--- config.mk ---
export PLATFORM = ihp-sg13g2
export DESIGN_NAME = bp_update_ctrl
export DESIGN_NICKNAME = d
export VERILOG_FILES = /design/src/rtl/bp_pkg.sv /design/src/rtl/bp_upd_fifo.sv /design/src/rtl/bp_update_ctrl.sv
export SDC_FILE = /design/constraint.sdc
export NUM_CORES = 1
export LEC_CHECK = 0
export ABC_CLOCK_PERIOD_IN_PS = 1000
export BUFFER_PORTS_ARGS = -buffer_cell sg13g2_buf_2
export CAP_MARGIN = 20
export CORE_MARGIN = 24
export CORE_UTILIZATION = 35
export CTS_CLUSTER_SIZE = 6
export DETAILED_ROUTE_END_ITERATION = 8
export RECOVER_POWER = 50
export SYNTH_ARGS = -nofsm -noshare
export SYNTH_HDL_FRONTEND = slang
export SYNTH_SLANG_ARGS = --single-unit
--- constraint.sdc ---
create_clock -name clk -period 1 [get_ports clk]
set_input_delay 0.1 -clock clk [delete_from_list [all_inputs] [get_ports clk]]
set_output_delay 0.1 -clock clk [all_outputs]
set_load 0.02 [all_outputs]
--- src/rtl/bp_pkg.sv ---
// ----------------------------------------------------------------------------
// bp_pkg
// Shared types for the branch predictor update path: the queued update payload,
// the update controller state encoding and the PC-to-table-index helper.
// ----------------------------------------------------------------------------
package bp_pkg;

   localparam int unsigned BP_IDX_W  = 8;
   localparam int unsigned BP_PC_W   = 64;
   localparam int unsigned BP_STAT_W = 32;

   // One pending counter-table training update
   typedef struct packed {
      logic [BP_IDX_W-1:0] idx;
      logic                taken;
   } bp_upd_t;

   typedef enum logic {
      SWEEP = 1'b0,
      RUN   = 1'b1
   } bp_upd_state_t;

   // Table index is pc[BP_IDX_W+1:2]; instructions are word aligned
   function automatic logic [BP_IDX_W-1:0] IDX_OF(input logic [BP_PC_W-1:0] pc);
      return BP_IDX_W'(pc >> 2);
   endfunction

endpackage

--- src/rtl/bp_upd_fifo.sv ---
// ----------------------------------------------------------------------------
// bp_upd_fifo
// Small circular FIFO of pending predictor updates. No write-to-read bypass:
// a pushed entry becomes visible on o_head the cycle after the push.
// Ports:
//   i_clk, i_reset  clock, synchronous active-high reset
//   i_push, i_data  enqueue request and payload (ignored when full)
//   i_pop           dequeue request (ignored when empty)
//   i_flush         discard all contents (wins over push/pop)
//   o_head          oldest entry
//   o_count         occupancy, 0..DEPTH
//   o_full, o_empty occupancy flags derived from the registered count
// ----------------------------------------------------------------------------
module bp_upd_fifo
   import bp_pkg::*;
#(
   parameter int unsigned DEPTH = 4
) (
   input  logic                     i_clk,
   input  logic                     i_reset,
   input  logic                     i_push,
   input  bp_upd_t                  i_data,
   input  logic                     i_pop,
   input  logic                     i_flush,
   output bp_upd_t                  o_head,
   output logic [$clog2(DEPTH):0]   o_count,
   output logic                     o_full,
   output logic                     o_empty
);

   localparam int unsigned AW = $clog2(DEPTH);
   localparam int unsigned CW = AW + 1;

   bp_upd_t         r_mem [DEPTH];
   logic [AW-1:0]   r_wr_ptr;
   logic [AW-1:0]   r_rd_ptr;
   logic [CW-1:0]   r_count;
   logic            w_push;
   logic            w_pop;

   assign o_full  = (r_count == CW'(DEPTH));
   assign o_empty = (r_count == '0);
   assign o_count = r_count;
   assign o_head  = r_mem[r_rd_ptr];

   assign w_push  = i_push & ~o_full;
   assign w_pop   = i_pop  & ~o_empty;

   // Storage; pointer reset on flush makes stale data unreachable
   always_ff @(posedge i_clk) begin
      if (w_push) begin
         r_mem[r_wr_ptr] <= i_data;
      end
   end

   // Pointers wrap naturally since DEPTH is a power of two
   always_ff @(posedge i_clk) begin
      if (i_reset || i_flush) begin
         r_wr_ptr <= '0;
         r_rd_ptr <= '0;
         r_count  <= '0;
      end else begin
         if (w_push) begin
            r_wr_ptr <= r_wr_ptr + AW'(1);
         end
         if (w_pop) begin
            r_rd_ptr <= r_rd_ptr + AW'(1);
         end
         case ({w_push, w_pop})
            2'b10:   r_count <= r_count + CW'(1);
            2'b01:   r_count <= r_count - CW'(1);
            default: r_count <= r_count;
         endcase
      end
   end

endmodule

--- src/rtl/bp_update_ctrl.sv ---
// ----------------------------------------------------------------------------
// bp_update_ctrl
// Owns the single write port of the branch predictor 2-bit counter table.
// After reset or clear_req it sweeps every entry to weakly-not-taken (fetch is
// stalled meanwhile), then buffers commit-stage branch resolutions in a FIFO
// and drains one per enabled cycle into the table.
// Optional feature macro: BP_UPD_STATS_EN adds saturating enqueue statistics.
// Ports:
//   clk, reset          clock, synchronous active-high reset
//   en                  pipeline enable; FIFO drains only while high
//   clear_req           pulse: flush queue, restart the sweep
//   commit_*            retiring instruction (valid, is_branch, pc, taken, mispred)
//   commit_ready        branch resolution can be accepted this cycle
//   upd_valid/init/idx/taken  table write strobe, init flag, entry, direction
//   fetch_stall         high while sweeping
//   stat_branches/stat_mispreds  [BP_UPD_STATS_EN] enqueued branch counts
// ----------------------------------------------------------------------------
module bp_update_ctrl
   import bp_pkg::*;
#(
   parameter int unsigned BPB_ENTRY_WIDTH = BP_IDX_W,
   parameter int unsigned BPB_ENTRY_LINE  = 2 ** BP_IDX_W,
   parameter int unsigned UPD_QDEPTH      = 4
) (
   input  logic                        clk,
   input  logic                        reset,
   input  logic                        en,
   input  logic                        clear_req,
   input  logic                        commit_valid,
   input  logic                        commit_is_branch,
   input  logic [BP_PC_W-1:0]          commit_pc,
   input  logic                        commit_taken,
   input  logic                        commit_mispred,
   output logic                        commit_ready,
   output logic                        upd_valid,
   output logic                        upd_init,
   output logic [BPB_ENTRY_WIDTH-1:0]  upd_idx,
   output logic                        upd_taken,
   output logic                        fetch_stall
`ifdef BP_UPD_STATS_EN
   ,
   output logic [BP_STAT_W-1:0]        stat_branches,
   output logic [BP_STAT_W-1:0]        stat_mispreds
`endif
);

   localparam int unsigned QCW = $clog2(UPD_QDEPTH) + 1;
   localparam logic [BPB_ENTRY_WIDTH-1:0] LAST_IDX = BPB_ENTRY_WIDTH'(BPB_ENTRY_LINE - 1);

   bp_upd_state_t                r_state;
   bp_upd_state_t                w_state_nxt;
   logic [BPB_ENTRY_WIDTH-1:0]   r_sweep_idx;
   logic [BPB_ENTRY_WIDTH-1:0]   w_sweep_nxt;

   logic                         w_push;
   logic                         w_pop;
   bp_upd_t                      w_push_data;
   bp_upd_t                      w_head;
   logic [QCW-1:0]               w_count;
   logic                         w_full;
   logic                         w_empty;

   assign w_push_data.idx   = IDX_OF(commit_pc);
   assign w_push_data.taken = commit_taken;

   bp_upd_fifo #(
      .DEPTH   (UPD_QDEPTH)
   ) u_fifo (
      .i_clk   (clk),
      .i_reset (reset),
      .i_push  (w_push),
      .i_data  (w_push_data),
      .i_pop   (w_pop),
      .i_flush (clear_req),
      .o_head  (w_head),
      .o_count (w_count),
      .o_full  (w_full),
      .o_empty (w_empty)
   );

   // State and sweep counter registers
   always_ff @(posedge clk) begin
      if (reset) begin
         r_state     <= SWEEP;
         r_sweep_idx <= '0;
      end else begin
         r_state     <= w_state_nxt;
         r_sweep_idx <= w_sweep_nxt;
      end
   end

   // Next state, table write port and commit handshake
   always_comb begin
      w_state_nxt  = r_state;
      w_sweep_nxt  = r_sweep_idx;
      commit_ready = 1'b0;
      upd_valid    = 1'b0;
      upd_init     = 1'b0;
      upd_idx      = '0;
      upd_taken    = 1'b0;
      fetch_stall  = 1'b0;
      w_push       = 1'b0;
      w_pop        = 1'b0;

      case (r_state)
         SWEEP: begin
            upd_valid   = 1'b1;
            upd_init    = 1'b1;
            upd_idx     = r_sweep_idx;
            fetch_stall = 1'b1;
            w_sweep_nxt = r_sweep_idx + BPB_ENTRY_WIDTH'(1);
            if (r_sweep_idx == LAST_IDX) begin
               w_state_nxt = RUN;
               w_sweep_nxt = '0;
            end
         end
         RUN: begin
            // Ready reflects the registered count, so a full queue stays
            // not-ready even in a cycle that pops
            commit_ready = ~w_full;
            upd_valid    = ~w_empty;
            upd_idx      = BPB_ENTRY_WIDTH'(w_head.idx);
            upd_taken    = w_head.taken;
            w_push       = commit_valid & commit_is_branch & ~w_full & ~clear_req;
            w_pop        = ~w_empty & en;
         end
         default: begin
            w_state_nxt = SWEEP;
            w_sweep_nxt = '0;
         end
      endcase

      if (clear_req) begin
         w_state_nxt = SWEEP;
         w_sweep_nxt = '0;
      end
   end

`ifdef BP_UPD_STATS_EN
   logic [BP_STAT_W-1:0] r_stat_br;
   logic [BP_STAT_W-1:0] r_stat_mp;

   // Saturating counts of accepted branch resolutions
   always_ff @(posedge clk) begin
      if (reset || clear_req) begin
         r_stat_br <= '0;
         r_stat_mp <= '0;
      end else if (w_push) begin
         if (r_stat_br != '1) begin
            r_stat_br <= r_stat_br + BP_STAT_W'(1);
         end
         if (commit_mispred && (r_stat_mp != '1)) begin
            r_stat_mp <= r_stat_mp + BP_STAT_W'(1);
         end
      end
   end

   assign stat_branches = r_stat_br;
   assign stat_mispreds = r_stat_mp;

   logic w_unused_ok;
   assign w_unused_ok = ^w_count;
`else
   // Mispredict flag only feeds the optional statistics
   logic w_unused_ok;
   assign w_unused_ok = ^{w_count, commit_mispred};
`endif

endmodule

; Word level (Yosys, flattened, before mapping)
; Memories as Yosys holds them, arrays and structs flattened. A register that Yosys moved wholly into a read port is not among the register bits.
; Index checks and enable logic that the tools add are counted.
; Widths: inputs -> output; s select.
[totals]
reg_bits = 16
ramBits = 36
input_bits = 72
out_inout_bits = 13
word_cells = 44
memories = 1
[op_classes]
n_addsub = 5
eq_ne = 4
muxes = 15
bitwise_logic = 10
reduce_logical = 4
[mem_list]
columns = name, depth, width, read_ports, rd_ports_with_merged_regs, write_ports, line
row1 = u_fifo.r_mem, 4, 9, 1, 1, 1, bp_upd_fifo.sv:34  ; bp_upd_t r_mem [DEPTH];
[ops]
columns = cell, n
row1 = $pmux 8 s2, 1
row2 = $mux 1, 9
row3 = $add 8x1->8 const B, 1
row4 = $eq 8x8->1 const B, 1
row5 = $mux 8, 1
row6 = $and 1x1->1, 6
row7 = $pmux 3 s2, 1
row8 = $add 2x1->2 const B, 2
row9 = $mux 2, 2
row10 = $not 1->1, 4
row11 = $add 3x1->3 const B, 1
row12 = $eq 3x3->1 const B, 1
row13 = $logic_not 3->1, 1
row14 = $sub 3x1->3 const B, 1
row15 = $eq 2x1->1 const B, 1
row16 = $eq 2x2->1 const B, 1
row17 = $pmux 1 s2, 1
row18 = $reduce_bool 2->1, 1
row19 = $reduce_or 2->1, 1
row20 = $logic_or 1x1->1, 1

; Depth between registers and ports, before layout
; Gate-level depths: netlist of the first run.
[logic_depth]
word_depth = 8
depth_mapped = 7
mapped_depth_nobuf = 6

; Modules after synthesis
; From an unflattened synthesis of the first run, not the netlist that was laid out.
[unflattened]
hier_cells = 218
hier_area_um2 = 4917.0
[by_module_without_submodules]
columns = mod, n_inst, cells_per_inst, area_each_um2, seq_area_each_um2
row1 = bp_upd_fifo, 1, 148, 3830.2, 2204.5
row2 = bp_update_ctrl, 1, 70, 1086.8, 440.9

; Least setup slack after synthesis of the first run
; OpenSTA, ideal clock, no wires.
[synth_timing]
path_kind = register to register
startpoint = register r_state
endpoint = memory u_fifo.r_mem[0][0] (netlist name)
setup_ns = 0.122
arrival_ns = 0.968
t_required_ns = 0.878
setup_slack_ns = -0.090
stages_incl_launch_ff = 8
n_path_buf = 1
synth_period_minus_slack_ns = 1.090
cell_sequence = dfrbpq_1 -> inv_4 -> a21o_1 -> inv_2 -> nand2_2 -> nor3_2 -> buf_8 -> mux2_1
[synth_via]
elab_chain_cells = 4
[synth_rtl]
columns = element, line
row1 = "start, declared", bp_update_ctrl.sv:50  ; bp_upd_state_t r_state;
row2 = "start signal, assigned", bp_update_ctrl.sv:87  ; r_state <= w_state_nxt;
row3 = $mux 1, bp_update_ctrl.sv:105  ; case (r_state)
row4 = $and 1x1->1, bp_upd_fifo.sv:46  ; assign w_push = i_push & ~o_full;
row5 = $mux 1, bp_upd_fifo.sv:51  ; if (w_push) begin
row6 = $mux 1 (implied by the code), bp_upd_fifo.sv:52  ; r_mem[r_wr_ptr] <= i_data;
row7 = "end, declared", bp_upd_fifo.sv:34
; Every way passes these cells.

==> impl_metrics.py, run 1 <==
metrics = {
    "worst_setup_path": {
        "arrival_ns": 1.03,
        "required_ns": 0.90,
        "endpoint_kind": "output port",
        "crit_path_start_kind": "flop",
        "crit_type": "flop to output port",
        "r2r_start": "r_state",
        "worst-path-max-fanout": 8,
    },
    "power": {
        "power.density_mw_per_mm2": 659,
        "irDropWorstVdd_mv": 7.49,
        "p_leak_uw": 0.480,
    },
    "final_layout": {
        "areaGrowthSynthToFinish_pct": 25.1,
        "antenna_cells": 0,
        "most-common-layout-cells": "tiehi, dfrbpq_1, mux2_1, buf_2, buf_1",
        "final_common_cell": "tiehi",
        "drive_gt1_frac": 0.223,
        "nFillCells": 780,
        "post-route-util": 0.448,
        "multi_input_area_mm2": 0.00191,
        "fin_cells": 319,
        "fin_nets": 386,
        "register_area_mm2": 0.00265,
    },
    "clock_tree": {
        "cts.sinks": 54,
        "clk_pin_slew_ns": 0.05,
        "clock_latency_ns": 0.24,
        "cts.path.max_buffers": 2,
        "cts_tree": "done",
        "cts-root-buf": "buf_4",
        "cts_made_buffers": 9,
        "cts_hold_buf": 0,
        "cts_max_level": 3,
    },
    "die": {
        "fp.dieH_um": 164,
        "io_pins": 85,
        "nWellTaps": 0,
        "die_x_um": 164,
        "start_util": 0.358,
        "num_rows": 30,
        "coreArea_mm2": 0.0131,
        "die_area_mm2": 0.0269,
    },
    "drt": {
        "drcViolationCount": 0,
        "route.metal3.wl_um": 3520,
        "routed-wl-metal4_um": 36,
        "routedWlPerCell_um": 23.5,
        "detail-route-antenna-nets": 0,
        "drt_pass1_iterations": 4,
        "routed_wl_um": 7480,
        "wl_metal2_um": 3930,
        "num_vias": 1670,
        "via_per_inst": 5.24,
        "dr.first_iter.drc_count": 82,
    },
    "timing": {
        "relSlewSlack": 0.923,
        "drv_slew": 0,
        "max_freq_mhz": 885,
        "drv_fanout": 0,
        "final-hold-violation-count": 0,
        "fin_hold_ws_ns": 0.0719,
        "setup_ws_ns": -0.130,
        "fin_crit_sh": 1.13,
        "fin_skew_ns": 0.00389,
        "grt_setup_unrepaired": "yes",
        "worst_pin_slew_ns": 0.193,
        "min_period_ns": 1.13,
        "final-setup-viol-count": 45,
    },
    "yosys": {
        "ys_types": 32,
        "syn-cell-area_mm2": 0.00470,
        "ys.warnings.count": 1,
        "seq_area_frac_synth": 0.563,
        "avgSynthCellArea_um2": 23.9,
        "synth_seq_cells": 54,
        "synthCells": 197,
    },
    "status": {
        "status": "finished with violations",
        "violations": "negative setup slack",
    },
    "grt": {
        "grt_util_metal2": 0.0945,
        "antenna_found_initial": 0,
        "overflow": 0,
        "first_global_vias": 1860,
        "grt_pass1_wl_um": 11600,
        "grt_util_metal4": 0,
        "grt_start_max_net_pins": 9,
        "grt_usage": 0.0394,
        "grt.busiest_layer": "Metal2",
        "grtUsagemetal3": 0.0660,
    },
    "placed_design": {
        "port_buffers": 27,
        "finalWeightedCongestion": 0.478,
        "place_inst": 299,
        "place_hpwl_um": 5660,
    },
    "hold_path": {
        "hp-class": "input pin to flop",
        "hold_start": "commit_pc[3]",
    },
    "run": {
        "drv_cap": 0,
    },
}
Yosys cell counts:
cell	instances	area (µm²)
nor2_2	1	10.9
nor2b_1	2	18.1
buf_1	5	36.3
mux4_1	9	343
nor2b_2	2	25.4
and4_1	1	14.5
xor2_1	5	72.6
and2_1	6	54.4
nor4_1	1	10.9
or2_1	1	9.07
xnor2_1	7	102
nor2_1	16	116
nor3_2	3	49.0
a21oi_1	4	36.3
nand4_1	2	21.8
o21ai_1	5	45.4
mux2_1	43	780
inv_1	4	21.8
inv_4	1	10.9
nand3_1	4	36.3
tiehi	1	7.26
a221oi_1	1	14.5
nand3b_1	1	12.7
nand2_1	7	50.8
buf_4	1	14.5
a21o_1	2	25.4
nand2_2	1	10.9
dfrbpq_1	54	2650
buf_2	1	9.07
nor3_1	2	18.1
inv_2	1	7.26
buf_8	3	70.8
final timing paths:
path                   endpoint  slack (ns)  cells past startpoint
max                  upd_idx[3]       -0.13                      4
min          u_fifo.r_mem[0][2]        0.07                      2
max reg2reg  u_fifo.r_mem[3][3]       -0.06                      7
min reg2reg      r_sweep_idx[0]        0.32                      2
repair_timing:
action / 4_1_cts / 5_1_grt
setup buffers: 4 / 3
pin swaps: 4 / 8
gates resized for setup: 16 / 18
setup endpoints to repair: 47 / 57
per-stage QoR:
stage | power [µW] | setup slack [ns] | setup TNS, ns | cell area (µm²)
final | 3870 | -0.130 | -2.51 | 5880
after global routing | 3980 | -0.213 | -6.45 | 5880
after CTS | 3890 | -0.163 | -2.45 | 5850
after detailed placement | 3040 | -0.0724 | -1.52 | 5530
after global placement | 3030 | -0.0789 | -1.96 | 5530
after floorplan | 3000 | -0.0640 | -1.31 | 5090
area by class of cell:
cell class,count,area share
Timing Repair Buffer,63,0.120
Sequential cell,54,0.451
Multi-Input combinational cell,126,0.325
Clock buffer,14,0.0284
Tie cell,54,0.0666
Clock inverter,2,0.00185
Inverter,6,0.00741
state kept, by name, indices dropped and copies added, names as in the netlist, named ones only:
name             count
u_fifo.r_wr_ptr      2
u_fifo.r_rd_ptr      2
r_sweep_idx          8
u_fifo.r_mem        36
r_state              1
u_fifo.o_count       3
routing by layer:
metal,up-vias,part of all wire
Metal2,728,0.52
Metal3,10,0.47
Metal1,932,-
Metal5,-,0
Metal4,0,0.0048
logic make-up (layout without fill, tap and decap cells):
group	count (synthesis)	count (layout)	synth area share
other cells	1	54	0.00154
flops	54	54	0.563
simple gates	50	50	0.0976
compound gates	12	12	0.0259
mux	52	52	0.239
buf+inv	16	85	0.0363
xor+xnor	12	12	0.0371
critical path: stages (launching register included):
cell,delay [ns]
dfrbpq_2,0.22
buf_16,0.09
mux4_1,0.24
mux2_1,0.13
buf_2,0.10
power by group:
part	switching, µW	internal [µW]	total (µW)
Sequential	1.40	2910	2910
Combinational	54.7	29.2	83.9
Clock	483	394	878
Total	539	3330	3870
No activity file was read; power rests on OpenSTA's default activity.
==> run 2, diff against run 1 <==
ABC_CLOCK_PERIOD_IN_PS = 1400   (was 1000)
HOLD_SLACK_MARGIN = 0.15   (was default)
clock period = 1.4 ns   (was 1 ns; I/O delays follow)
==> run 2 against run 1 <==
Compared with the run above: the run now ends clean; non-clock buffer count shrank 12; routed wire length shrank 1.6%; sequential share of layout area grew 2.2 points; clock skew is essentially flat; critical path depth is the same; setup slack gained 0.23 ns; register-to-register slack gained 0.21 ns; global-route usage is essentially flat; first-iteration DRC count shrank 26%; sequential power shrank 29%; worst hold slack gained 0.14 ns; clock power shrank 36%; highest routed layer unchanged.
==> impl_metrics.py, run 2 (same netlist as run 1, synthesis figures left out) <==
metrics = {
    "final_layout": {
        "drive_gt1_frac": 0.142,
        "top_register": "u_fifo.r_mem",
        "largest_reg_flops": 36,
        "post-route-util": 0.427,
        "fin_cells": 302,
        "fin_nets": 374,
        "areaGrowthSynthToFinish_pct": 19.1,
        "most-common-layout-cells": "dfrbpq_1, tiehi, mux2_1, buf_2, nor2_1",
        "antenna_cells": 0,
    },
    "status": {
        "status": "finished, final reports clean",
    },
    "grt": {
        "first_global_vias": 1766,
        "overflow": 0,
        "grt_start_max_net_pins": 9,
        "grtUsagemetal3": 0.0639,
        "antenna_found_initial": 0,
        "grt_util_metal4": 0,
        "grt.busiest_layer": "Metal2",
        "grt_pass1_wl_um": 11400,
        "grt_usage": 0.0392,
        "grt_util_metal2": 0.0963,
    },
    "placed_design": {
        "place_inst": 282,
        "place_hpwl_um": 5690,
        "port_buffers": 27,
        "finalWeightedCongestion": 0.486,
    },
    "clock_tree": {
        "cts_tree": "done",
        "cts.path.max_buffers": 2,
        "clk_pin_slew_ns": 0.05,
        "cts.sinks": 54,
        "cts_setup_buffers": 0,
        "cts-root-buf": "buf_4",
        "cts_max_level": 3,
        "cts_made_buffers": 9,
        "clock_latency_ns": 0.23,
    },
    "die": {
        "num_rows": 30,
        "io_pins": 85,
        "start_util": 0.358,
        "nWellTaps": 0,
        "die_area_mm2": 0.0269,
        "coreArea_mm2": 0.0131,
        "fp.dieH_um": 164,
        "die_x_um": 164,
    },
    "hold_path": {
        "hp-class": "input pin to flop",
        "hold_start": "reset",
    },
    "power": {
        "netSwitchingFraction": 0.133,
        "irDropWorstVdd_mv": 4.08,
        "power.density_mw_per_mm2": 485,
        "power_frac_seq": 0.766,
        "p_int_uw": 2350,
        "p_leak_uw": 0.493,
        "power_frac_clock": 0.208,
        "total_power_uw": 2720,
        "switchingPower_uw": 362,
        "pwr-share-comb": 0.026,
    },
    "worst_setup_path": {
        "r2r_start": "u_fifo.o_count[1]",
        "r2r_setup_slack_ns": 0.15,
        "cp_common_cell": "buf_2",
        "max_stage_delay_ns": 0.21,
        "required_ns": 1.26,
        "cp_top_family": "buffers and inverters",
        "crit_path_start_kind": "flop",
        "endpoint_kind": "output port",
        "cp_num_buf_inv": 3,
        "worst-path-max-fanout": 8,
        "crit_chain": "buf_1 > buf_2 > mux2_1 > buf_2",
        "crit_type": "flop to output port",
        "slowest_stage": "dfrbpq_1",
        "crit_start": "r_state",
        "arrival_ns": 1.16,
    },
    "drt": {
        "via_per_inst": 5.28,
        "routedWlPerCell_um": 24.4,
        "routed_wl_um": 7360,
        "detail-route-antenna-nets": 0,
        "drcViolationCount": 0,
        "drt_pass1_iterations": 2,
        "dr.first_iter.drc_count": 61,
        "num_vias": 1595,
    },
    "timing": {
        "worst_pin_slew_ns": 0.278,
        "relSlewSlack": 0.889,
        "min_period_ns": 1.30,
        "fin_hold_ws_ns": 0.209,
        "drv_slew": 0,
        "final-hold-violation-count": 0,
        "fin_skew_ns": 0.00435,
        "final-setup-viol-count": 0,
        "tns_ns": 0,
        "max_freq_mhz": 772,
        "grt_setup_unrepaired": "no",
        "fin_crit_sh": 0.925,
        "drv_fanout": 0,
    },
    "run": {
        "drv_cap": 0,
    },
}
run 2: cell count changes in the layout (fill, tap and decap cells not counted), moves of 2 or more:
cell | before | now
buf_4 | 12 | 9
dfrbpq_1 | 51 | 54
dfrbpq_2 | 3 | 0
buf_8 | 8 | 1
buf_1 | 24 | 15
dlygate4sd3_1 | 0 | 9
nor2_2 | 4 | 1
buf_2 | 32 | 26
nor3_1 | 1 | 4
nor3_2 | 4 | 1
nand2_2 | 3 | 1
nand2_1 | 5 | 7
nor2_1 | 13 | 16
run 2: per-stage QoR:
stage          worst slack [ns]  instance area [µm²]
2_1_floorplan             0.310                 5090
3_3_place_gp              0.154                 5330
3_5_place_dp              0.122                 5330
4_1_cts                  0.0131                 5620
5_1_grt                  0.0106                 5600
6_report                  0.105                 5600
run 2: what timing repair did:
| action | CTS | global route |
|---|---|---|
| hold buffers | 9 | 0 |
| endpoints found under the hold margin | 36 | 0 |
| setup endpoints to repair | 0 | 5 |
| gates resized for setup | 0 | 1 |
run 2: final cells by class:
type | count | area (µm²)
clock buffers | 9 | 131
clock inverters | 2 | 10.9
fillers | 788 | 7520
inverters | 6 | 39.9
multi-input cells | 126 | 1860
flip-flops and latches | 54 | 2650
tie cells | 54 | 392
repair buffers | 51 | 515
run 2: path summary, 6_finish.rpt:
check,end,depth (start not counted)
max,upd_idx[4],4
max reg2reg,u_fifo.r_mem[0][4],7
min reg2reg,u_fifo.r_mem[2][2],1
min,u_fifo.r_wr_ptr[0],3
run 2: worst min-delay path, stage by stage:
cell	delay, ns
buf_2	0.05
or2_1	0.15
nor2_1	0.07
run 2: power by group through the flow:
stage | Clock, µW | Sequential (µW) | Combinational (µW)
finish | 564 | 2080 | 70.6
global route | 644 | 2080 | 80.1
CTS | 589 | 2080 | 69.4
detailed placement | 0 | 2110 | 53.7
global placement | 0 | 2110 | 53.1
floorplan | 0 | 2110 | 27.9
run 2: layer usage:
| metal | vias up | routed length (µm) |
|---|---|---|
| Metal1 | 905 | - |
| Metal2 | 682 | 4000 |
| Metal3 | 8 | 3330 |
| Metal4 | 0 | 29 |
| Metal5 | - | 0 |
==> run 3, diff against run 2 <==
CORE_ASPECT_RATIO = 0.75   (was default)
RECOVER_POWER = default   (was 50)
==> run 3 against run 2 <==
Compared with the run above: sequential cell count did not move; clock skew barely moved; clock power barely moved; register-to-register slack got worse by 0.04 ns; largest power group unchanged; combinational power fell by 0.6%.
==> impl_metrics.py, run 3 (same netlist as run 1, synthesis figures left out) <==
metrics = {
    "hold_path": {
        "min_to": "u_fifo.o_count[1]",
        "hp-class": "input pin to flop",
        "hold_start": "reset",
        "min_path_cells": 3,
    },
    "grt": {
        "grt_usage": 0.0384,
        "first_global_vias": 1786,
        "grt_pass1_wl_um": 11400,
        "overflow": 0,
        "antenna_found_initial": 0,
        "grt_start_max_net_pins": 9,
    },
    "placed_design": {
        "finalWeightedCongestion": 0.482,
        "dpl_cell_area_mm2": 0.00532,
        "port_buffers": 27,
        "place_inst": 281,
        "place_hpwl_um": 5780,
    },
    "power": {
        "irDropWorstVdd_mv": 3.56,
        "p_leak_uw": 0.462,
        "power.density_mw_per_mm2": 484,
    },
    "drt": {
        "drcViolationCount": 0,
        "routedWlPerCell_um": 24.7,
        "drt_pass1_iterations": 4,
        "routed_wl_um": 7450,
        "via_per_inst": 5.38,
        "detail-route-antenna-nets": 0,
        "num_vias": 1619,
        "dr.first_iter.drc_count": 76,
    },
    "final_layout": {
        "register_area_mm2": 0.00265,
        "top_register": "u_fifo.r_mem",
        "drive_gt1_frac": 0.159,
        "fin_nets": 373,
        "multi_input_area_mm2": 0.00188,
        "most-common-layout-cells": "tiehi, dfrbpq_1, mux2_1, buf_2, nor2_1",
        "design_area_mm2": 0.00561,
        "fin_cells": 301,
        "largest_reg_flops": 36,
        "nFillCells": 738,
        "final_common_cell": "tiehi",
        "areaGrowthSynthToFinish_pct": 19.3,
        "antenna_cells": 0,
        "post-route-util": 0.445,
    },
    "status": {
        "status": "finished, final reports clean",
    },
    "timing": {
        "final-hold-violation-count": 0,
        "fin_crit_sh": 0.918,
        "max_freq_mhz": 778,
        "fin_skew_ns": 0.00392,
        "worst_pin_slew_ns": 0.276,
        "fin_hold_ws_ns": 0.186,
        "tns_ns": 0,
        "relSlewSlack": 0.890,
        "grt_setup_unrepaired": "no",
        "drv_fanout": 0,
        "final-setup-viol-count": 0,
        "drv_slew": 0,
        "min_period_ns": 1.29,
    },
    "clock_tree": {
        "cts_made_buffers": 9,
        "cts_tree": "done",
        "cts.sinks": 54,
        "clk_pin_slew_ns": 0.05,
        "cts_max_level": 3,
        "cts-root-buf": "buf_4",
        "clock_latency_ns": 0.24,
        "cts.path.max_buffers": 2,
    },
    "worst_setup_path": {
        "crit_start": "u_fifo.o_count[1]",
        "crit_type": "flop to flop",
        "r2r_setup_slack_ns": 0.11,
        "endpoint_kind": "flop",
        "crit_path_start_kind": "flop",
        "rr_endpoint": "u_fifo.r_mem[1][8]",
        "worst-path-max-fanout": 7,
        "worstRegToRegCells": 7,
        "r2r_start": "u_fifo.o_count[1]",
        "required_ns": 1.52,
        "arrival_ns": 1.41,
    },
    "run": {
        "drv_cap": 0,
    },
    "die": {
        "io_pins": 85,
        "die_x_um": 182,
        "coreArea_mm2": 0.0126,
        "die_area_mm2": 0.0270,
        "fp.dieH_um": 148,
        "num_rows": 25,
        "nWellTaps": 0,
        "start_util": 0.373,
    },
}
-- run 3: cell types whose count changed in the layout (fill, tap and decap cells not counted), sizes merged --
cell | previous run | this run
buf | 51 | 50
-- run 3: final cells by class --
class                      count  area share
timing repair buffer          50      0.0912
sequential                    54       0.472
multi-input combinational    126       0.335
inverter                       6     0.00712
tie                           54      0.0699
clock buffer                   9      0.0233
clock inverter                 2     0.00194
-- run 3: how the worst max path moves through the flow --
stage / depth (start not counted) / slack, ns / end
finish: 7 / 0.11 / u_fifo.r_mem[1][8]
global route: 7 / 0.005 / u_fifo.r_mem[0][2]
detailed placement: 7 / 0.09 / u_fifo.r_mem[2][3]
CTS: 4 / 0.05 / upd_idx[0]
floorplan: 7 / 0.31 / u_fifo.r_mem[0][0]
global placement: 7 / 0.11 / u_fifo.r_mem[0][2]
-- run 3: power by group --
group          internal, µW  switching [µW]
combinational          30.8            39.3
clock                   241             322
sequential             2080            1.38
-- run 3: layer usage --
metal   vias up  routed length (µm)  track usage
Metal1      898                   -            -
Metal2      716                3780       0.0848
Metal3        5                3660       0.0701
Metal4        0                  18            0
Metal5        -                   0            0
-- run 3: metrics by stage --
step | setup WS [ns] | total power, µW
finish | 0.115 | 2720
global route | 0.00459 | 2800
CTS | 0.0461 | 2740
detailed placement | 0.0938 | 2170
global placement | 0.113 | 2160
floorplan | 0.310 | 2140
-- run 3: timing repair --
item / CTS / global route
resized for setup: 0 / 2
hold buffers: 9 / 0
setup buffers: 0 / 0
setup endpoints to repair: 0 / 8
hold endpoints to repair: 36 / 0
-- run 3: critical path, stage by stage, from the launching register on --
cell      delay (ns)
dfrbpq_1        0.25
nor2_1          0.05
a21o_1          0.16
inv_2           0.05
nand2_2         0.11
nor3_2          0.10
buf_1           0.23
mux2_1          0.22
